Note: the PDK is modified. The flow below ran on IHP SG13G2 with a modified .lib file, in which the cells' delays, pin capacitances and power were randomly rescaled. The results are therefore not those of the original IHP SG13G2. The other PDK files (.lef, .gds, wire RC) are unchanged.

<file path="config.mk">
export PLATFORM = ihp-sg13g2
export DESIGN_NAME = icache_way_replace
export DESIGN_NICKNAME = d
export VERILOG_FILES = /design/src/rtl/drac_icache_pkg.sv /design/src/rtl/icache_ffs.sv /design/src/rtl/icache_way_replace.sv
export SDC_FILE = /design/constraint.sdc
export NUM_CORES = 1
export LEC_CHECK = 0
export ABC_AREA = 1
export BUFFER_PORTS_ARGS = -buffer_cell sg13g2_buf_4
export CAP_MARGIN = 20
export CORE_MARGIN = 22
export CORE_UTILIZATION = 45
export CTS_CLUSTER_SIZE = 8
export DETAILED_ROUTE_END_ITERATION = 6
export LIB_FILES = /design/modified/sg13g2_stdcell_typ_1p20V_25C.lib
export PLACE_DENSITY = 0.66
export SYNTH_ARGS = -nofsm -noshare
export SYNTH_HDL_FRONTEND = slang
export SYNTH_SLANG_ARGS = --single-unit
</file>
<file path="constraint.sdc">
create_clock -name clk_i -period 1.6 [get_ports clk_i]
set_clock_uncertainty 0.05 [all_clocks]
set_input_delay 0.16 -clock clk_i [delete_from_list [all_inputs] [get_ports clk_i]]
set_output_delay 0.16 -clock clk_i [all_outputs]
set_load 0.005 [all_outputs]
</file>
<file path="src/rtl/drac_icache_pkg.sv">
// Shared instruction-cache geometry and index types used by the replacement logic.
package drac_icache_pkg;

    localparam int ICACHE_N_WAY = 4;
    localparam int ICACHE_N_SET = 64;
    localparam int ICACHE_WAY_W = $clog2(ICACHE_N_WAY);
    localparam int ICACHE_SET_W = $clog2(ICACHE_N_SET);

    typedef logic [ICACHE_WAY_W-1:0] way_idx_t;
    typedef logic [ICACHE_SET_W-1:0] set_idx_t;
    typedef logic [ICACHE_N_WAY-2:0] plru_t;

endpackage

</file>
<file path="src/rtl/icache_ffs.sv">
// Find-first-set: index of the lowest set bit of vec_i, empty_o when no bit is set.
module icache_ffs #(
    parameter int N = 4,
    localparam int W = (N > 1) ? $clog2(N) : 1
) (
    input  logic [N-1:0] vec_i,
    output logic [W-1:0] idx_o,
    output logic         empty_o
);

    // Scanning from the top down lets the lowest set bit win.
    always_comb begin
        idx_o   = '0;
        empty_o = 1'b1;
        for (int i = N - 1; i >= 0; i--) begin
            if (vec_i[i]) begin
                idx_o   = W'(i);
                empty_o = 1'b0;
            end
        end
    end

endmodule

</file>
<file path="src/rtl/icache_way_replace.sv">
// Victim-way selection for the icache refill path: lowest invalid way first,
// otherwise the tree-PLRU victim of the addressed set.
module icache_way_replace
    import drac_icache_pkg::*;
#(
    parameter int N_WAY = ICACHE_N_WAY,
    parameter int N_SET = ICACHE_N_SET,
    localparam int SET_W = $clog2(N_SET),
    localparam int WAY_W = $clog2(N_WAY)
) (
    input  logic             clk_i,
    input  logic             rstn_i,
    input  logic             flush_i,
    input  logic             req_valid_i,
    input  logic [SET_W-1:0] req_set_i,
    input  logic [N_WAY-1:0] req_valid_ways_i,
    input  logic             upd_valid_i,
    input  logic [SET_W-1:0] upd_set_i,
    input  logic [WAY_W-1:0] upd_way_i,
    output logic             victim_valid_o,
    output logic [WAY_W-1:0] victim_way_o,
    output logic             victim_inval_o,
    output logic             all_valid_o
);

    // Heap-ordered tree walk: a 0 bit descends left (lower ways), 1 descends right.
    function automatic logic [WAY_W-1:0] plru_walk(input logic [N_WAY-2:0] tree);
        logic [WAY_W-1:0] node;
        logic [WAY_W-1:0] way;
        logic             b;
        node = '0;
        way  = '0;
        for (int l = 0; l < WAY_W; l++) begin
            b    = tree[node];
            way  = WAY_W'({way, b});
            node = WAY_W'(32'(node) * 2 + 32'(b) + 1);
        end
        return way;
    endfunction

    // Every node on the path to the accessed way is turned to point away from it.
    function automatic logic [N_WAY-2:0] plru_update(input logic [N_WAY-2:0] tree,
                                                     input logic [WAY_W-1:0] way);
        logic [N_WAY-2:0] nxt;
        logic [WAY_W-1:0] node;
        logic [WAY_W-1:0] path;
        logic             b;
        nxt  = tree;
        node = '0;
        path = way;
        for (int l = 0; l < WAY_W; l++) begin
            b         = path[WAY_W-1];
            nxt[node] = ~b;
            node      = WAY_W'(32'(node) * 2 + 32'(b) + 1);
            path      = path << 1;
        end
        return nxt;
    endfunction

    logic [N_WAY-2:0] plru_q [N_SET];
    logic [WAY_W-1:0] ffs_idx;
    logic             ffs_empty;
    logic [WAY_W-1:0] pick_way;

    logic             vld_p1;
    logic [WAY_W-1:0] way_p1;
    logic             inval_p1;
    logic             all_valid_p1;

    icache_ffs #(.N(N_WAY)) u_ffs (
        .vec_i   (~req_valid_ways_i),
        .idx_o   (ffs_idx),
        .empty_o (ffs_empty)
    );

    always_comb begin
        pick_way = ffs_idx;
        if (ffs_empty) pick_way = plru_walk(plru_q[req_set_i]);
    end

    // Stage p0 -> p1: request result registered; reads the pre-update state.
    always_ff @(posedge clk_i or negedge rstn_i) begin
        if (!rstn_i) begin
            vld_p1       <= 1'b0;
            way_p1       <= '0;
            inval_p1     <= 1'b0;
            all_valid_p1 <= 1'b0;
        end else begin
            vld_p1 <= req_valid_i;
            if (req_valid_i) begin
                way_p1       <= pick_way;
                inval_p1     <= ~ffs_empty;
                all_valid_p1 <= ffs_empty;
            end
        end
    end

    // PLRU state: flush wins over a same-cycle update.
    always_ff @(posedge clk_i or negedge rstn_i) begin
        if (!rstn_i) begin
            for (int s = 0; s < N_SET; s++) plru_q[s] <= '0;
        end else if (flush_i) begin
            for (int s = 0; s < N_SET; s++) plru_q[s] <= '0;
        end else if (upd_valid_i) begin
            plru_q[upd_set_i] <= plru_update(plru_q[upd_set_i], upd_way_i);
        end
    end

    assign victim_valid_o = vld_p1;
    assign victim_way_o   = way_p1;
    assign victim_inval_o = inval_p1;
    assign all_valid_o    = all_valid_p1;

endmodule

</file>
<file path="ihp-sg13g2_excerpts/config.mk">
# Some lines of ihp-sg13g2/config.mk
# The design's config.mk overrides what is set with ?=.
export DONT_USE_CELLS += \
sg13g2_lgcp_1 \
sg13g2_sighold \
sg13g2_slgcp_1 \
sg13g2_dfrbp_2
export IO_PLACER_V ?= Metal2
export IO_PLACER_H ?= Metal3
export CORE_MARGIN ?= 17.5
export PLACE_DENSITY ?= 0.65
export MIN_ROUTING_LAYER    ?= Metal2
export MAX_ROUTING_LAYER    ?= Metal5
</file>
<file path="ihp-sg13g2_excerpts/tech.lef">
# Some lines of ihp-sg13g2/lef/sg13g2_tech.lef
LAYER Metal2
  TYPE ROUTING ;
  DIRECTION VERTICAL ;
  PITCH 0.48 ;
  WIDTH 0.20 ;
END Metal2
LAYER Metal3
  TYPE ROUTING ;
  DIRECTION HORIZONTAL ;
  PITCH 0.42 ;
  WIDTH 0.20 ;
END Metal3
LAYER Metal4
  TYPE ROUTING ;
  DIRECTION VERTICAL ;
  PITCH 0.48 ;
  WIDTH 0.20 ;
END Metal4
LAYER Metal5
  TYPE ROUTING ;
  DIRECTION HORIZONTAL ;
  PITCH 0.42 ;
  WIDTH 0.20 ;
END Metal5
# Some lines of ihp-sg13g2/lef/sg13g2_stdcell.lef
SITE CoreSite
  CLASS CORE ;
  SIZE 0.48 BY 3.78 ;
END CoreSite
</file>
<file path="ihp-sg13g2_excerpts/setRC.tcl">
# Some lines of ihp-sg13g2/setRC.tcl
# Resistance in kohm and capacitance in pF, per um of wire. Final timing uses extracted values instead.
set_layer_rc -layer Metal2 -resistance 2.53519E-03 -capacitance 1.69121E-04
set_layer_rc -layer Metal3 -resistance 1.54329E-03 -capacitance 1.82832E-04
set_layer_rc -layer Metal4 -resistance 6.31424E-04 -capacitance 1.66454E-04
set_layer_rc -layer Metal5 -resistance 6.84051E-04 -capacitance 8.57431E-05
set_wire_rc -signal -resistance 2.07259E-03 -capacitance 1.73072E-04
set_wire_rc -clock -resistance 2.48603E-03 -capacitance 1.44812E-04
</file>
<file path="ihp-sg13g2_excerpts/modified/cells.lib">
/* modified .lib (not the original values) */
/* An excerpt, not the whole library; the values are the modified ones that the flow read. It holds,
   for a selection of cell families, the type with the most instances after synthesis of the first
   run. It also covers part of the worst setup path after layout of the first run. Some of that
   path's arcs have their delay table, with only the index points near the path's slews and loads.
   The other tables are samples, cut to their first index points. Everything else is left out. */
/* /design/modified/sg13g2_stdcell_typ_1p20V_25C.lib (modified) */
library (sg13g2_stdcell_typ_1p20V_25C) {
  delay_model : table_lookup;
  capacitive_load_unit (1,pf);
  leakage_power_unit : "1pW";
  time_unit : "1ns";
  voltage_unit : "1V";
  nom_voltage : 1.2;
  power_lut_template (POWER_7x7ds1) {
    variable_1 : input_transition_time;
    variable_2 : total_output_net_capacitance;
  }
  lu_table_template (TIMING_DELAY_7x7ds1) {
    variable_1 : input_net_transition;
    variable_2 : total_output_net_capacitance;
  }
  power_lut_template (passive_POWER_7x1ds1) {
    variable_1 : input_transition_time;
  }
  cell (sg13g2_a21o_1) {
    area : 12.7008;
    cell_leakage_power : 224.78;
    pin (X) {
      direction : "output";
      function : "((A1*A2)+B1)";
      max_capacitance : 0.3;
      timing () {
        related_pin : "A1";
        timing_sense : positive_unate;
        timing_type : combinational;
        cell_rise (TIMING_DELAY_7x7ds1) {
          index_1 ("0.0186, 0.0966");
          index_2 ("0.001, 0.0234");
          values ( \
            "0.136499, 0.255967", \
            "0.197127, 0.316806" \
          );
        }
      }
    }
    pin (A1) {
      direction : "input";
      capacitance : 0.00252735;
      rise_capacitance : 0.00252028;
      fall_capacitance : 0.00253443;
    }
    pin (A2) {
      direction : "input";
      capacitance : 0.00261083;
      rise_capacitance : 0.00265179;
      fall_capacitance : 0.00256985;
    }
    pin (B1) {
      direction : "input";
      capacitance : 0.00244742;
      rise_capacitance : 0.00250724;
      fall_capacitance : 0.0023876;
    }
  }
  cell (sg13g2_and4_1) {
    area : 14.5152;
    cell_leakage_power : 233.94;
    pin (X) {
      direction : "output";
      function : "(A*B*C*D)";
      max_capacitance : 0.3;
      timing () {
        related_pin : "A";
        timing_sense : positive_unate;
        timing_type : combinational;
        cell_rise (TIMING_DELAY_7x7ds1) {
          index_1 ("0.0186, 0.0966, 0.174");
          index_2 ("0.001, 0.0234, 0.039");
          values ( \
            "0.142229, 0.245812, 0.302772", \
            "0.179825, 0.284266, 0.341125", \
            "0.210531, 0.316119, 0.373356" \
          );
        }
      }
    }
    pin (A) {
      direction : "input";
      capacitance : 0.00236977;
      rise_capacitance : 0.0023564;
      fall_capacitance : 0.00238314;
    }
    pin (B) {
      direction : "input";
      capacitance : 0.00249579;
      rise_capacitance : 0.00253026;
      fall_capacitance : 0.00246131;
    }
    pin (C) {
      direction : "input";
      capacitance : 0.00249119;
      rise_capacitance : 0.00253497;
      fall_capacitance : 0.00244741;
    }
    pin (D) {
      direction : "input";
      capacitance : 0.00249915;
      rise_capacitance : 0.00255237;
      fall_capacitance : 0.00244592;
    }
  }
  cell (sg13g2_buf_1) {
    area : 7.2576;
    cell_leakage_power : 122.452;
    pin (X) {
      direction : "output";
      function : "A";
      max_capacitance : 0.3;
    }
    pin (A) {
      direction : "input";
      capacitance : 0.00285187;
      rise_capacitance : 0.00288884;
      fall_capacitance : 0.0028149;
    }
  }
  cell (sg13g2_buf_16) {
    area : 45.36;
    pin (X) {
      direction : "output";
      function : "A";
      max_capacitance : 4.8;
      timing () {
        related_pin : "A";
        timing_sense : positive_unate;
        timing_type : combinational;
        cell_fall (TIMING_DELAY_7x7ds1) {
          index_1 ("0.0186, 0.0966");
          index_2 ("0.001, 0.3744");
          values ( \
            "0.060598, 0.124378", \
            "0.0961507, 0.161172" \
          );
        }
      }
    }
    pin (A) {
      direction : "input";
      capacitance : 0.0214829;
      rise_capacitance : 0.0218431;
      fall_capacitance : 0.0211226;
    }
  }
  cell (sg13g2_buf_8) {
    area : 23.5872;
    pin (X) {
      direction : "output";
      function : "A";
      max_capacitance : 2.4;
      timing () {
        related_pin : "A";
        timing_sense : positive_unate;
        timing_type : combinational;
        cell_fall (TIMING_DELAY_7x7ds1) {
          index_1 ("0.0966, 0.174, 0.3294");
          index_2 ("0.001, 0.1872");
          values ( \
            "0.0961901, 0.160273", \
            "0.11994, 0.1861", \
            "0.154247, 0.2251" \
          );
        }
      }
    }
    pin (A) {
      direction : "input";
      capacitance : 0.0107929;
      rise_capacitance : 0.0109732;
      fall_capacitance : 0.0106126;
    }
  }
  cell (sg13g2_dfrbpq_1) {
    area : 48.9888;
    cell_leakage_power : 510.516;
    pin (Q) {
      direction : "output";
      function : "IQ";
      max_capacitance : 0.3;
    }
    pin (CLK) {
      direction : "input";
      capacitance : 0.0026312;
      rise_capacitance : 0.00282088;
      fall_capacitance : 0.00240989;
      internal_power () {
        rise_power (passive_POWER_7x1ds1) {
          index_1 ("0.0186, 0.0966");
          values ( \
            "0.0082851, 0.00799537" \
          );
        }
      }
    }
    pin (D) {
      direction : "input";
      capacitance : 0.00134864;
      rise_capacitance : 0.00133905;
      fall_capacitance : 0.00135823;
    }
    pin (RESET_B) {
      direction : "input";
      capacitance : 0.00483233;
      rise_capacitance : 0.00484176;
      fall_capacitance : 0.00482446;
    }
    ff (IQ,IQN) {
      clear : "RESET_B'";
      clocked_on : "CLK";
      next_state : "D";
    }
  }
  cell (sg13g2_dfrbpq_2) {
    area : 50.8032;
    pin (Q) {
      direction : "output";
      function : "IQ";
      max_capacitance : 0.6;
      timing () {
        related_pin : "CLK";
        timing_sense : non_unate;
        timing_type : rising_edge;
        cell_fall (TIMING_DELAY_7x7ds1) {
          index_1 ("0.0186, 0.0966, 0.174");
          index_2 ("0.001, 0.0468");
          values ( \
            "0.165128, 0.226877", \
            "0.202329, 0.264007", \
            "0.227391, 0.289064" \
          );
        }
      }
    }
    pin (CLK) {
      direction : "input";
      capacitance : 0.00264011;
      rise_capacitance : 0.00283012;
      fall_capacitance : 0.00241842;
    }
    pin (D) {
      direction : "input";
      capacitance : 0.00135212;
      rise_capacitance : 0.00134266;
      fall_capacitance : 0.00136158;
    }
    pin (RESET_B) {
      direction : "input";
      capacitance : 0.00487418;
      rise_capacitance : 0.00488403;
      fall_capacitance : 0.00486599;
    }
    ff (IQ,IQN) {
      clear : "RESET_B'";
      clocked_on : "CLK";
      next_state : "D";
    }
  }
  cell (sg13g2_inv_1) {
    area : 5.4432;
    cell_leakage_power : 77.4939;
    pin (Y) {
      direction : "output";
      function : "!(A)";
      max_capacitance : 0.3;
      timing () {
        related_pin : "A";
        timing_sense : negative_unate;
        timing_type : combinational;
        cell_rise (TIMING_DELAY_7x7ds1) {
          index_1 ("0.0186, 0.0966");
          index_2 ("0.001, 0.0234, 0.039");
          values ( \
            "0.0329035, 0.135835, 0.205019", \
            "0.0637334, 0.203806, 0.275747" \
          );
        }
      }
    }
    pin (A) {
      direction : "input";
      capacitance : 0.00389973;
      rise_capacitance : 0.00397011;
      fall_capacitance : 0.00382937;
    }
  }
  cell (sg13g2_nand2_1) {
    area : 7.2576;
    cell_leakage_power : 96.6823;
    pin (Y) {
      direction : "output";
      function : "!(A*B)";
      max_capacitance : 0.3;
      internal_power () {
        related_pin : "B";
        rise_power (POWER_7x7ds1) {
          index_1 ("0.0186, 0.0966");
          index_2 ("0.001, 0.0234");
          values ( \
            "0.00187979, 0.00202197", \
            "0.00173278, 0.00189078" \
          );
        }
      }
    }
    pin (A) {
      direction : "input";
      capacitance : 0.00282821;
      rise_capacitance : 0.00286909;
      fall_capacitance : 0.00278734;
    }
    pin (B) {
      direction : "input";
      capacitance : 0.00291856;
      rise_capacitance : 0.00303411;
      fall_capacitance : 0.002803;
    }
  }
  cell (sg13g2_nand4_1) {
    area : 10.8864;
    pin (Y) {
      direction : "output";
      function : "!(A*B*C*D)";
      max_capacitance : 0.3;
      timing () {
        related_pin : "B";
        timing_sense : negative_unate;
        timing_type : combinational;
        cell_fall (TIMING_DELAY_7x7ds1) {
          index_1 ("0.0186, 0.0966");
          index_2 ("0.001, 0.0234, 0.039");
          values ( \
            "0.0826189, 0.28907, 0.430977", \
            "0.112641, 0.326221, 0.468824" \
          );
        }
      }
    }
    pin (A) {
      direction : "input";
      capacitance : 0.00281361;
      rise_capacitance : 0.00284442;
      fall_capacitance : 0.00278279;
    }
    pin (B) {
      direction : "input";
      capacitance : 0.00295013;
      rise_capacitance : 0.00304484;
      fall_capacitance : 0.00285542;
    }
    pin (C) {
      direction : "input";
      capacitance : 0.00296849;
      rise_capacitance : 0.00307565;
      fall_capacitance : 0.00286133;
    }
    pin (D) {
      direction : "input";
      capacitance : 0.00293935;
      rise_capacitance : 0.00305884;
      fall_capacitance : 0.00281987;
    }
  }
  cell (sg13g2_nor3_1) {
    area : 9.072;
    cell_leakage_power : 85.5757;
    pin (Y) {
      direction : "output";
      function : "!(A+B+C)";
      max_capacitance : 0.3;
      timing () {
        related_pin : "A";
        timing_sense : negative_unate;
        timing_type : combinational;
        cell_rise (TIMING_DELAY_7x7ds1) {
          index_1 ("0.0186, 0.0966");
          index_2 ("0.001, 0.0234, 0.039");
          values ( \
            "0.122059, 0.438207, 0.655306", \
            "0.162721, 0.481745, 0.699524" \
          );
        }
      }
    }
    pin (A) {
      direction : "input";
      capacitance : 0.00301098;
      rise_capacitance : 0.00297013;
      fall_capacitance : 0.00305182;
    }
    pin (B) {
      direction : "input";
      capacitance : 0.00302226;
      rise_capacitance : 0.00301265;
      fall_capacitance : 0.00303188;
    }
    pin (C) {
      direction : "input";
      capacitance : 0.00289876;
      rise_capacitance : 0.00297618;
      fall_capacitance : 0.00282134;
    }
  }
  cell (sg13g2_o21ai_1) {
    area : 9.072;
    cell_leakage_power : 157.034;
    pin (Y) {
      direction : "output";
      function : "!((A1+A2)*B1)";
      max_capacitance : 0.3;
      timing () {
        related_pin : "A2";
        timing_sense : negative_unate;
        timing_type : combinational;
        cell_rise (TIMING_DELAY_7x7ds1) {
          index_1 ("0.0186, 0.0966, 0.174");
          index_2 ("0.001, 0.0234");
          values ( \
            "0.0514657, 0.1904", \
            "0.0773497, 0.221753", \
            "0.095517, 0.25238" \
          );
        }
      }
      internal_power () {
        related_pin : "B1";
        rise_power (POWER_7x7ds1) {
          index_1 ("0.0186, 0.0966");
          index_2 ("0.001, 0.0234");
          values ( \
            "0.00113925, 0.00148473", \
            "0.00103608, 0.00132595" \
          );
        }
      }
    }
    pin (A1) {
      direction : "input";
      capacitance : 0.00455159;
      rise_capacitance : 0.00467664;
      fall_capacitance : 0.00442654;
    }
    pin (A2) {
      direction : "input";
      capacitance : 0.00450981;
      rise_capacitance : 0.00476218;
      fall_capacitance : 0.00425744;
    }
    pin (B1) {
      direction : "input";
      capacitance : 0.004333;
      rise_capacitance : 0.00445449;
      fall_capacitance : 0.00421151;
    }
  }
}
</file>
Results with the modified .lib:
# Cells and area after synthesis of the first run, for the excerpt's cell types
[synth_cell_usage] lib_cell="nand2_1" n=551 area_um2=3998.9
[synth_cell_usage] lib_cell="o21ai_1" n=227 area_um2=2059.3
[synth_cell_usage] lib_cell="dfrbpq_1" n=197 area_um2=9650.8
[synth_cell_usage] lib_cell="inv_1" n=177 area_um2=963.4
[synth_cell_usage] lib_cell="nor3_1" n=46 area_um2=417.3
[synth_cell_usage] lib_cell="buf_1" n=42 area_um2=304.8
[synth_cell_usage] lib_cell="nand4_1" n=31 area_um2=337.5
[synth_cell_usage] lib_cell="buf_8" n=16 area_um2=377.4
[synth_cell_usage] lib_cell="buf_16" n=6 area_um2=272.2
[synth_cell_usage] lib_cell="a21o_1" n=2 area_um2=25.4
[synth_cell_usage] lib_cell="and4_1" n=1 area_um2=14.5
[synth_cell_usage] lib_cell="other types (15)" n=416 area_um2=4155.0
[synth_cell_usage] lib_cell="total" n=1712 area_um2=22576.6

# Cell delays on the worst setup path of the routed design of the first run
# Loads are pin plus wire capacitance. Wire resistance can move a delay away from a plain table lookup.
[layout_path_start] path_type="register -> register" launch_clock_arrival_ns=0.3873
[layout_arcs] lib_cell="dfrbpq_2" pins="CLK to Q" edge_in_out="rise to fall" input_wire_delay_ns=0.0000 input_transition_ns=0.0255 fanout=3 output_load_pF=0.0301 cell_delay_ns=0.2070 out_arrival_ns=0.5943
[layout_arcs] lib_cell="nand2_1" pins="B to Y" edge_in_out="fall to rise" input_wire_delay_ns=0.0012 input_transition_ns=0.0582 fanout=1 output_load_pF=0.0120 cell_delay_ns=0.0872 out_arrival_ns=0.6827
[layout_arcs] lib_cell="nand4_1" pins="B to Y" edge_in_out="rise to fall" input_wire_delay_ns=0.0002 input_transition_ns=0.0763 fanout=1 output_load_pF=0.0092 cell_delay_ns=0.1826 out_arrival_ns=0.8655
[layout_arcs] lib_cell="o21ai_1" pins="A2 to Y" edge_in_out="fall to rise" input_wire_delay_ns=0.0001 input_transition_ns=0.1574 fanout=1 output_load_pF=0.0148 cell_delay_ns=0.1864 out_arrival_ns=1.0520
[layout_arcs] lib_cell="nand3_1" pins="B to Y" edge_in_out="rise to fall" input_wire_delay_ns=0.0003 input_transition_ns=0.1646 fanout=1 output_load_pF=0.0147 cell_delay_ns=0.2204 out_arrival_ns=1.2727
[layout_arcs] lib_cell="nand2b_2" pins="A_N to Y" edge_in_out="fall to fall" input_wire_delay_ns=0.0003 input_transition_ns=0.1774 fanout=2 output_load_pF=0.0225 cell_delay_ns=0.2308 out_arrival_ns=1.5038
[layout_arcs] lib_cell="buf_8" pins="A to X" edge_in_out="fall to fall" input_wire_delay_ns=0.0001 input_transition_ns=0.1043 fanout=2 output_load_pF=0.0472 cell_delay_ns=0.1142 out_arrival_ns=1.6182
[layout_arcs] lib_cell="buf_16" pins="A to X" edge_in_out="fall to fall" input_wire_delay_ns=0.0005 input_transition_ns=0.0331 fanout=5 output_load_pF=0.0844 cell_delay_ns=0.0808 out_arrival_ns=1.6994
[layout_arcs] lib_cell="buf_16" pins="A to X" edge_in_out="fall to fall" input_wire_delay_ns=0.0021 input_transition_ns=0.0300 fanout=7 output_load_pF=0.0317 cell_delay_ns=0.0710 out_arrival_ns=1.7726
[layout_arcs] lib_cell="nand3_1" pins="A to Y" edge_in_out="fall to rise" input_wire_delay_ns=0.0001 input_transition_ns=0.0212 fanout=1 output_load_pF=0.0073 cell_delay_ns=0.0518 out_arrival_ns=1.8244
[layout_arcs] lib_cell="nand2_1" pins="A to Y" edge_in_out="rise to fall" input_wire_delay_ns=0.0001 input_transition_ns=0.0752 fanout=1 output_load_pF=0.0059 cell_delay_ns=0.0815 out_arrival_ns=1.9060
[layout_path_end] arrival_ns=1.9061 required_ns=1.8176 setup_slack_ns=-0.0885

Results with the modified .lib:
==> summary.md, run 1 <==
| Metric | Value |
|---|---|
| Sequential power share | around half |
| Register area share after synthesis | between 40% and 50% |
| Max-fanout violation count | 1 |
| RSZ-0062 raised after global routing | true |
| Status | complete, but fails checks |
| Ant diodes | 0 |
| Failing checks | max-fanout violations, negative setup slack |
| Cell Area, Placed | about 25000 sq um |
| Placed cell count | approximately 2000 |
| Required @ worst endpoint | 1.82 ns |
| Die W | 268 um |
| Top-area cell type share of the netlist area | between 40% and 50% |
| Worst relative slew slack | between 80% and 90% |
| Tmin final | ~1.7 ns |
| Remaining antenna violation count after routing | 0 |
| Cell accounting for the most synthesized area | dfrbpq_1 |
| H-Tree Level Count | 5 |
| WL Metal2 | ~29000 um |
| Worst Setup Start Kind | flip-flop |
| CTS tree | done |
| Tapcells | 0 |
| Antenna violations before repair | 0 |
| Mean routed wirelength per cell | between 20 and 30 um |
| Syn nets | around 1700 |
| F_max | 592 MHz |
| CP endpoint kind | flip-flop |
| I/O Pins | 28 |
| Drt total wl | 59200 um |
| Main area contributors after synthesis | dfrbpq_1, nand2_1, nand3_1 |
| CTS Buf Count | 49 |
| Post-DR vias/cell | approximately 6.3 |
| Synth Cell Area | between 20000 and 25000 sq um |
| Die height | approximately 270 um |
| Comb pwr share | about 10% |
| Metal4 Wirelength | around 3800 um |
| # port buffers | 27 |
| Worst-skew pair later-pin latency | slightly below 0.4 ns |
| Dpl hpwl | 46300 um |
| Full die area | just over 70000 sq um |
| Fin. max-slew vios | 0 |
| Synthesized area per cell | about 13 sq um |
| Nets | around 2100 |
| Initial drt markers | around 960 |
| Final non-filler cell area | between 20000 and 30000 sq um |
| First-pass DRT Iterations | 5 |
| Clock power share | roughly two fifths |
| Setup TNS | -2.49 ns |
| Pin count of the biggest net entering global routing | 17 |
| Core area | approximately 50000 sq um |
| Row count | between 50 and 60 |
| Initial core utilization | between 40 and 50% |
| Gr usage total | between 10 and 15% |
| Via count | 12995 |
| CTS max path bufs | 3 |
| P_leak | 1440 nW |
| Int Pwr | approximately 7.4 mW |
| CP Max Fanout | 7 |
| Root buf cell | buf_8 |
| Reg2Reg Depth | 10 |
| Worst min path class | primary input to flip-flop |
| Fin crit share | 106% |
| Setup CP Type | flip-flop to flip-flop |
| Layout cell share with drive strength beyond 1 | between 10% and 20% |
| Worst Hold Depth | 3 |
| Clock Sinks | around 200 |
| Tot Pwr | between 9 and 10 mW |
| GPL Wtd Cong | 0.526 |
| Final setup fails | between 90 and 100 |
| Vias in the first global route | approximately 13000 |
| Clock transition at path regs | approximately 0.030 ns |
| DRC viols | 0 |
| Flops & latches, synth | 197 |
| Pwr Density | roughly 350 nW/um^2 |
| Psw | around 2.4 mW |
| First-pass GRT wire length | 90500 um |
| Metal3 wire length | 26600 um |
| Most common flop cell mapped by yosys | dfrbpq_1 |
| Most frequent cells in the layout | nand2_1, buf_1, nand3_1 |
| Final non-filler cell total | about 2100 |
| Final hold vios | 0 |
| Worst Tran Pin Value | 0.342 ns |
| Commonest non-fill, non-tap cell in the layout | nand2_1 |
| Synthesis Warnings | 1 |
| Final setup margin | -0.0885 ns |
| P&R area growth vs syn | 22.5% |
| Post-synthesis cell count | approximately 1700 |
| Data arrival, critical path | between 1.5 and 2 ns |
| MaxCap Viol Count | 0 |
| Max VDD drop | roughly 0.013 V |
| Grt ovf | 0 |
| Yosys cell types | 26 |
| Switch share | 24.1% |
==> final cells by class <==
cell class	instances	area, sq um
fillers	2801	22200
flip-flops and latches	197	9660
inverters	203	1210
clock buffers	54	1540
repair buffers	418	4870
multi-input cells	1206	10400
==> power groups by stage <==
stage	sequential, mW	clock, mW	combinational [mW]
4_1_cts	5.03	3.77	0.923
3_3_place_gp	5.07	0	0.878
6_report	5.03	3.76	0.977
5_1_grt	5.03	3.96	1.06
2_1_floorplan	5.07	0	0.457
3_5_place_dp	5.07	0	0.891
==> final timing paths <==
kind,from,to,slack (ns)
setup / recovery,plru_q[100],plru_q[130],-0.09
hold / removal,upd_way_i[1],plru_q[15],0.14
setup reg to reg,plru_q[100],plru_q[130],-0.09
hold reg to reg,plru_q[129],plru_q[129],0.25
max in group asynchronous,rstn_i,plru_q[43],0.63
min in group asynchronous,rstn_i,plru_q[75],0.37
==> what timing repair did <==
item	in CTS	in global routing
cloned	0	0
resized for setup	18	39
hold buffers	6	0
setup buffers	5	12
endpoints found under the setup margin	101	130
hold endpoints to repair	4	0
pin swaps	11	29
==> stage by stage <==
step | setup slack, ns | hold WS (ns) | util [%]
3_5_place_dp | -0.469 | 0.212 | 50.8
6_report | -0.0885 | 0.140 | 55.4
4_1_cts | -0.00198 | 0.112 | 54.5
2_1_floorplan | 0.0131 | 0.142 | -
3_3_place_gp | -0.477 | 0.212 | 50.8
5_1_grt | -0.163 | 0.121 | 55.4
==> sequential cells by signal, summed over array words and instances, names as in the netlist <==
register,flops
victim_inval_o,1
plru_q,192
victim_valid_o,1
all_valid_o,1
victim_way_o,2
==> kinds of logic after synthesis <==
logic type	synth area share, %
DFF	42.7
buffers and inverters	11.5
and+or+nand+nor	36.3
AOI/OAI and AO/OA	9.38
==> worst max-delay path, stage by stage, from the launching register on <==
cell and delay [ns]:
dfrbpq_2 0.21, nand2_1 0.09, nand4_1 0.18, o21ai_1 0.19, nand3_1 0.22, nand2b_2 0.23
buf_8 0.11, buf_16 0.08, buf_16 0.07, nand3_1 0.05, nand2_1 0.08
==> per-layer routing <==
layer / vias to the layer above / share of wire [%] / global-route usage [%]
Metal5: - / 0.14 / 0
Metal4: 10 / 6.4 / 0.210
Metal3: 603 / 45 / 17.5
Metal2: 5962 / 48 / 26.4
Metal1: 6420 / - / -
==> synth_stat cells (8+ instances only) <==
library cell	n
buf_1	42
o21ai_1	227
buf_8	16
buf_4	13
nand2b_1	8
buf_2	29
nand2_1	551
nor3_2	25
dfrbpq_1	197
nand4_1	31
nand3_1	230
nand2_2	67
inv_4	9
nor3_1	46
inv_2	16
inv_1	177
Note: power is estimated with default switching activity, not from simulation.
==> inputs of run 2 (changes only) <==
--- a/config.mk
+++ b/config.mk
@@ -8,12 +8,15 @@
 export ABC_AREA = 1
 export BUFFER_PORTS_ARGS = -buffer_cell sg13g2_buf_4
 export CAP_MARGIN = 20
+export CELL_PAD_IN_SITES_DETAIL_PLACEMENT = 1
+export CELL_PAD_IN_SITES_GLOBAL_PLACEMENT = 1
 export CORE_MARGIN = 22
-export CORE_UTILIZATION = 45
+export CORE_UTILIZATION = 44
 export CTS_CLUSTER_SIZE = 8
 export DETAILED_ROUTE_END_ITERATION = 6
 export LIB_FILES = /design/modified/sg13g2_stdcell_typ_1p20V_25C.lib
-export PLACE_DENSITY = 0.66
+export MAX_ROUTING_LAYER = Metal4
+export PLACE_DENSITY = 0.8
 export SYNTH_ARGS = -nofsm -noshare
 export SYNTH_HDL_FRONTEND = slang
 export SYNTH_SLANG_ARGS = --single-unit
Results with the modified .lib:
==> run 2 against run 1 <==
Net effect:
- the flow still finishes with violations (max-fanout violations, negative setup slack)
- non-clock buffer count decreased by 1
- power increased by 0.35%
- maximum frequency about the same
- largest power group unchanged
- final cell count about the same
- first-iteration DRC count decreased by 12%
==> summary.md, run 2 (synthesized netlist as in run 1, its figures left out) <==
| Metric | Value |
|---|---|
| H-Tree Level Count | 5 (unchanged) |
| Sequential power share | 51.3% (-0.2 points) |
| Final setup fails | 120 (+26%) |
| Largest register by flop count | plru_q |
| Setup CP Type | primary input to flip-flop |
| Tmin final | 1.69 ns (-0.000751 ns) |
| Core area | 50400 sq um (+1.1%) |
| CP endpoint kind | flip-flop |
| P_leak | 1270 nW (-12%) |
| Max VDD drop | 0.00655 V (-48%) |
| Final hold vios | 0 (unchanged) |
| Die height | 271 um (+0.95%) |
| CP Max Fanout | 8 (+1) |
| Grt ovf | 0 (unchanged) |
| Most frequent cells in the layout | nand2_1, buf_1, nand3_1 |
| Antenna violations before repair | 0 (unchanged) |
| Metal4 Wirelength | 4960 um (+31%) |
| Final setup margin | -0.0877 ns (+0.000751 ns) |
| Pin count of the biggest net entering global routing | 17 (unchanged) |
| Max-fanout violation count | 1 (unchanged) |
| Root buf cell | buf_8 |
| Register area | 9670 sq um (+0.13%) |
| Data arrival, critical path | 1.91 ns (about the same) |
| CTS tree | done |
| P&R area growth vs syn | 21.1% |
| CTS max path bufs | 3 (unchanged) |
| Int Pwr | 7.38 mW (-0.37%) |
| GPL Wtd Cong | 0.626 (+19%) |
| F_max | 593 MHz (about the same) |
| Remaining antenna violation count after routing | 0 (unchanged) |
| Fin. max-slew vios | 0 (unchanged) |
| Clock Sinks | 197 (unchanged) |
| Layout cell share with drive strength beyond 1 | 19.2% (+1.2 points) |
| Row count | 59 (unchanged) |
| Psw | 2.42 mW (+2.6%) |
| DRC viols | 0 (unchanged) |
| Comb pwr share | 9.9% (about the same) |
| Initial drt markers | 841 (-12%) |
| Ant diodes | 0 (unchanged) |
| # port buffers | 27 (unchanged) |
| Fin crit share | 105% (about the same) |
| Worst Setup Start Kind | primary input |
| CP max-delay cell | nand4_1 |
| Setup TNS | -4.89 ns (-2.40 ns) |
| Gr usage total | 16.8% (+6.0 points) |
| Switch share | 24.7% (+0.55 points) |
| CP max stage delay | 0.18 ns (-0.05 ns) |
| Full die area | 73200 sq um (+1.9%) |
| Crit-path cells | buf_4, nand3_1, inv_4, buf_2, nand2_1, nand4_1, o21ai_1, nand4_1, buf_1, nor2_2, nand2b_2, buf_4, buf_8, buf_8, nand3_1, nand2_2 |
| Multi-input logic area | 10400 sq um (+0.30%) |
| Worst-skew pair later-pin latency | 0.40 ns (about the same) |
| WL Metal2 | 34300 um (+20%) |
| Post-DR vias/cell | 6.50 (+3.9%) |
| Filler cells | 3643 (+30%) |
| CTS Buf Count | 49 (unchanged) |
| First-pass GRT wire length | 103000 um (+13%) |
| Vias in the first global route | 13780 (+7.6%) |
| Initial core utilization | 44.8% (-0.48 points) |
| Commonest non-fill, non-tap cell in the layout | nand2_1 |
| First-pass DRT Iterations | 4 (-1) |
| Worst Tran Pin Value | 0.362 ns (+0.0195 ns) |
| Worst min path class | primary input to flip-flop |
| Clock power share | 38.7% (+0.2 points) |
| Die W | 271 um (+0.95%) |
| Final Hold Slack | 0.0486 ns (-0.0913 ns) |
| Required @ worst endpoint | 1.83 ns (about the same) |
| Drt total wl | 68200 um (+15%) |
| Pwr Density | 358 nW/um^2 (+1.5%) |
| Tapcells | 0 (unchanged) |
| Failing checks | max-fanout violations, negative setup slack |
| MaxCap Viol Count | 0 (unchanged) |
| Mean routed wirelength per cell | 32.8 um (+15%) |
| Dpl hpwl | 52600 um (+13%) |
| RSZ-0062 raised after global routing | true |
| Status | complete, but fails checks |
| Nets | 2097 (-0.048%) |
| Via count | 13496 (+3.9%) |
| Largest register FFs | 192 (unchanged) |
| Metal3 wire length | 28900 um (+8.5%) |
| Clock transition at path regs | 0.03 ns (about the same) |
| I/O Pins | 28 (unchanged) |
| Worst relative slew slack | 85.6% (-0.78 points) |
run 2: changes by cell type in the layout (fill, tap and decap cells not counted), moves of 2 or more:
cell / change
nand2_2: +10
nand2_1: -10
buf_1: -5
buf_16: -11
inv_2: +5
buf_4: +7
dfrbpq_1: -7
dfrbpq_2: +7
buf_8: +2
dlygate4sd3_1: -2
inv_1: -3
buf_2: +8
run 2: worst max-delay path: cells and delay by family:
kind            cells  cell delay, ns
buf+inv             7            0.70
compound gates      1            0.18
simple gates        8            0.87
run 2: through the flow:
step | util [%] | power (mW) | cells | area, sq um | worst slack [ns]
after global placement | 50.3 | 5.96 | 2007 | 25400 | -0.480
after floorplan | - | 5.53 | 1712 | 22600 | 0.0131
after CTS | 53.7 | 9.75 | 2070 | 27100 | -0.0000117
after detailed placement | 50.3 | 5.98 | 2008 | 25400 | -0.475
after global routing | 54.2 | 10.1 | 2077 | 27300 | -0.139
final | 54.2 | 9.80 | 2077 | 27300 | -0.0877
run 2: final cells by class:
type | instances | share of cell area (%)
Sequential cell | 197 | 35.4
Timing Repair Buffer | 417 | 16.5
Inverter | 203 | 4.39
Clock buffer | 54 | 5.63
Multi-Input combinational cell | 1206 | 38.1
run 2: path summary, 6_finish.rpt:
check | cells past startpoint | start | slack, ns | to
worst max-delay path | 16 | upd_set_i[0] | -0.09 | plru_q[43]
worst min-delay path | 5 | req_valid_ways_i[0] | 0.05 | victim_way_o[1]
worst max register to register | 12 | plru_q[37] | -0.06 | plru_q[43]
worst min register to register | 2 | plru_q[153] | 0.25 | plru_q[153]
max in group asynchronous | 3 | rstn_i | 0.98 | plru_q[176]
min in group asynchronous | 2 | rstn_i | 0.10 | plru_q[124]
run 2: routing by layer:
| layer | track usage [%] | vias up | share of wire, % |
|---|---|---|---|
| Metal5 | - | - | 0 |
| Metal4 | 1.39 | 0 | 7.3 |
| Metal3 | 18.4 | 538 | 42 |
| Metal2 | 30.3 | 6545 | 50 |
| Metal1 | - | 6413 | - |
run 2: power groups by stage:
stage / clock (mW) / combinational, mW / sequential, mW
floorplan: 0 / 0.457 / 5.07
global placement: 0 / 0.885 / 5.07
detailed placement: 0 / 0.907 / 5.07
CTS: 3.79 / 0.933 / 5.03
global route: 3.99 / 1.05 / 5.03
finish: 3.80 / 0.975 / 5.03
run 2: what timing repair did:
item	in CTS	in global routing
endpoints found under the setup margin	97	127
hold buffers	4	0
pin swaps	17	28
resized for setup	19	42
setup buffers	4	7
endpoints found under the hold margin	2	0
==> inputs of run 3 (changes only) <==
--- a/config.mk
+++ b/config.mk
@@ -5,18 +5,17 @@
 export SDC_FILE = /design/constraint.sdc
 export NUM_CORES = 1
 export LEC_CHECK = 0
-export ABC_AREA = 1
 export BUFFER_PORTS_ARGS = -buffer_cell sg13g2_buf_4
 export CAP_MARGIN = 20
 export CELL_PAD_IN_SITES_DETAIL_PLACEMENT = 1
 export CELL_PAD_IN_SITES_GLOBAL_PLACEMENT = 1
 export CORE_MARGIN = 22
-export CORE_UTILIZATION = 44
+export CORE_UTILIZATION = 45
 export CTS_CLUSTER_SIZE = 8
 export DETAILED_ROUTE_END_ITERATION = 6
 export LIB_FILES = /design/modified/sg13g2_stdcell_typ_1p20V_25C.lib
 export MAX_ROUTING_LAYER = Metal4
-export PLACE_DENSITY = 0.8
+export PLACE_DENSITY = 0.77
 export SYNTH_ARGS = -nofsm -noshare
 export SYNTH_HDL_FRONTEND = slang
 export SYNTH_SLANG_ARGS = --single-unit
Results with the modified .lib:
==> run 3 against run 2 <==
Net effect:
- the flow still finishes with violations (max-fanout violations, negative setup slack)
- register-to-register slack worse by 0.42 ns
- final cell count is 28% lower
- die area is 9.4% lower
- first-iteration DRC count is 20% lower
- wire length is 15% lower
- cell area is 5.6% lower
- maximum frequency is 19% lower
- synthesized area is 9.2% lower
- highest routed layer unchanged
==> summary.md, run 3 <==
| Metric | Value |
|---|---|
| Largest family of logic cells by synthesized area | multiplexers |
| Fraction of synthesized cell area in xor and xnor cells | 0% (unchanged) |
| Dpl hpwl | 42500 um (-19%) |
| Root buf cell | buf_8 |
| Top-area cell type share of the netlist area | 47.1% (+4.3 points) |
| Final setup fails | 130 (+8.3%) |
| Main area contributors after synthesis | dfrbpq_1, mux4_1, mux2_1 |
| GPL Wtd Cong | 0.675 (+7.8%) |
| Fin crit share | 130% (+25 points) |
| CTS tree | done |
| Die W | 257 um (-4.8%) |
| Hold endpoint | victim_way_o[1] |
| RSZ-0062 raised after global routing | true |
| Top post-synthesis cells by count | dfrbpq_1, nor2_1, mux2_1 |
| Metal4 Wirelength | 3960 um (-20%) |
| Worst-skew pair later-pin latency | 0.41 ns (about the same) |
| F_max | 481 MHz (-19%) |
| Commonest non-fill, non-tap cell in the layout | buf_1 |
| MaxCap Viol Count | 0 (unchanged) |
| Grt ovf | 0 (unchanged) |
| P&R area growth vs syn | 25.8% |
| Die height | 257 um (-4.8%) |
| Post-DR vias/cell | 7.05 (+8.5%) |
| R2R Path End | plru_q[151] |
| Reg2Reg Depth | 10 (-2) |
| Via count | 10560 (-22%) |
| Largest register FFs | 192 (unchanged) |
| Cell Area, Placed | 23500 sq um (-7.3%) |
| H-Tree Level Count | 5 (unchanged) |
| Row count | 56 (-5.1%) |
| Layout cell share with drive strength beyond 1 | 15.4% (-3.9 points) |
| Register area share after synthesis | 47.1% (+4.3 points) |
| Worst relative slew slack | 86.5% (+0.94 points) |
| Required @ worst endpoint | 1.83 ns (about the same) |
| Synthesis Warnings | 1 (unchanged) |
| P_leak | 1120 nW (-12%) |
| Dpl ws | -0.775 ns (-0.300 ns) |
| # port buffers | 27 (unchanged) |
| Metal3 wire length | 23900 um (-17%) |
| Mean routed wirelength per cell | 38.5 um (+17%) |
| Reg2Reg Setup Slack | -0.48 ns (-0.42 ns) |
| WL Metal2 | 29800 um (-13%) |
| I/O Pins | 28 (unchanged) |
| Synthesized area per cell | 19.0 sq um (+44%) |
| Vias in the first global route | 10637 (-23%) |
| Synth Cell Area | 20500 sq um (-9.2%) |
| CTS max path bufs | 3 (unchanged) |
| Tapcells | 0 (unchanged) |
| CTS Buf Count | 49 (unchanged) |
| Pin count of the biggest net entering global routing | 17 (unchanged) |
| Cell accounting for the most synthesized area | dfrbpq_1 |
| Max VDD drop | 0.00852 V (+30%) |
| Largest register by flop count | plru_q |
| Worst Setup Start Kind | flip-flop |
| Clock Sinks | 197 (unchanged) |
| Gr usage total | 15.8% (-1.0 points) |
| Full die area | 66300 sq um (-9.4%) |
| CP endpoint kind | flip-flop |
| Max-fanout violation count | 1 (unchanged) |
| R2R Path Start | plru_q[130] |
| Hold Crit Start | req_valid_ways_i[1] |
| Compound-gate portion of the synthesized area | 10.2% (+0.84 points) |
| Nets | 1518 (-28%) |
| Data arrival, critical path | 2.31 ns (+0.40 ns) |
| Drt total wl | 57700 um (-15%) |
| Clock transition at path regs | 0.03 ns (about the same) |
| Core area | 45100 sq um (-11%) |
| Flops & latches, synth | 197 (unchanged) |
| Status | complete, but fails checks |
| Filler cells | 2861 (-21%) |
| Final hold vios | 0 (unchanged) |
| Antenna violations before repair | 0 (unchanged) |
| First-pass GRT wire length | 85100 um (-17%) |
| Post-synthesis cell count | 1077 (-37%) |
| Final setup margin | -0.480 ns (-0.393 ns) |
| Most common flop cell mapped by yosys | dfrbpq_1 |
| Setup CP Type | flip-flop to flip-flop |
| Mux cell area share after synthesis | 20.9% (+21 points) |
| Worst Tran Pin Value | 0.338 ns (-0.0236 ns) |
| Ant diodes | 0 (unchanged) |
| Fin. max-slew vios | 0 (unchanged) |
| Most frequent cells in the layout | buf_1, dfrbpq_1, nor2_1 |
| Tot Pwr | 9.73 mW (-0.70%) |
| Final non-filler cell area | 25800 sq um (-5.6%) |
| Yosys cell types | 30 (+15%) |
| Failing checks | max-fanout violations, negative setup slack |
| Initial drt markers | 674 (-20%) |
| First-pass DRT Iterations | 5 (+1) |
| Tmin final | 2.08 ns (+0.393 ns) |
| CP Max Fanout | 8 (unchanged) |
| Worst Hold Depth | 4 (-1) |
| Initial core utilization | 45.5% (+0.69 points) |
| Remaining antenna violation count after routing | 0 (unchanged) |
| Syn nets | 1100 (-37%) |
| DRC viols | 0 (unchanged) |
| Count leader, synth | dfrbpq_1 |
| Simple-gate area share of the yosys netlist | 16.7% (-20 points) |
| Worst min path class | primary input to flip-flop |
| Pwr Density | 377 nW/um^2 (+5.2%) |
[run 3: changes by cell type in the layout (fill, tap and decap cells not counted), sizes merged, moves of 65 or more]
| cell | previous run | this run |
|---|---|---|
| a21oi | 3 | 77 |
| inv | 203 | 14 |
| nand2 | 618 | 77 |
| mux2 | 0 | 108 |
| nand3 | 230 | 3 |
| nor2b | 2 | 93 |
| nor2 | 12 | 143 |
| nor3 | 71 | 6 |
| o21ai | 227 | 66 |
[run 3: stage by stage]
stage               utilization (%)  cells  setup TNS (ns)  hold WS (ns)
global route                   57.2   1498          -63.36        0.0858
detailed placement             52.1   1430         -107.00         0.218
floorplan                         -   1077          -29.14         0.142
global placement               52.1   1430          -89.50         0.216
finish                         57.2   1498          -47.83        0.0757
CTS                            56.5   1493          -43.59        0.0538
[run 3: what timing repair did]
action / in CTS / in global routing
setup endpoints to repair: 145 / 169
hold buffers: 3 / 0
pin swaps: 7 / 14
setup buffers: 6 / 7
resized for setup: 38 / 49
hold endpoints to repair: 10 / 0
[run 3: metal layers]
layer	track usage [%]	part of all wire [%]	vias up
Metal1	-	-	4916
Metal2	29.7	52	5175
Metal3	16.7	41	469
Metal4	0.722	6.9	0
Metal5	-	0	-
[run 3: worst max path at each step]
stage / start / end / slack [ns] / depth (start not counted)
floorplan: upd_set_i[2] / plru_q[106] / -0.26 / 10
global placement: req_set_i[0] / victim_way_o[0] / -0.73 / 12
detailed placement: upd_set_i[0] / plru_q[40] / -0.78 / 10
CTS: plru_q[58] / plru_q[154] / -0.45 / 10
global route: plru_q[58] / plru_q[154] / -0.64 / 10
finish: plru_q[130] / plru_q[151] / -0.48 / 10
[run 3: kinds of logic (layout without fill, tap and decap cells)]
group | count (synthesis) | in the layout
flops | 197 | 197
buf+inv | 105 | 526
compound gates | 208 | 208
mux | 169 | 169
simple gates | 398 | 398
[run 3: where the power goes]
group | switching [mW] | total, mW | internal (mW)
sequential | 0.0123 | 5.03 | 5.02
combinational | 0.521 | 0.911 | 0.390
clock | 1.70 | 3.79 | 2.08
[run 3: worst max-delay path: stages (launching register included)]
cell	delay, ns
dfrbpq_1	0.21
mux2_1	0.13
a22oi_1	0.22
a21o_1	0.31
o21ai_1	0.07
a221oi_1	0.27
a221oi_1	0.24
buf_2	0.15
buf_8	0.11
buf_16	0.08
mux2_1	0.11
[run 3: cell type report]
cell class	count	area (sq um)	share of cell area (%)
Timing Repair Buffer	458	4560	17.7
Multi-Input combinational cell	775	9960	38.6
Sequential cell	197	9670	37.5
Clock buffer	54	1540	5.97
Inverter	14	79.8	0.309
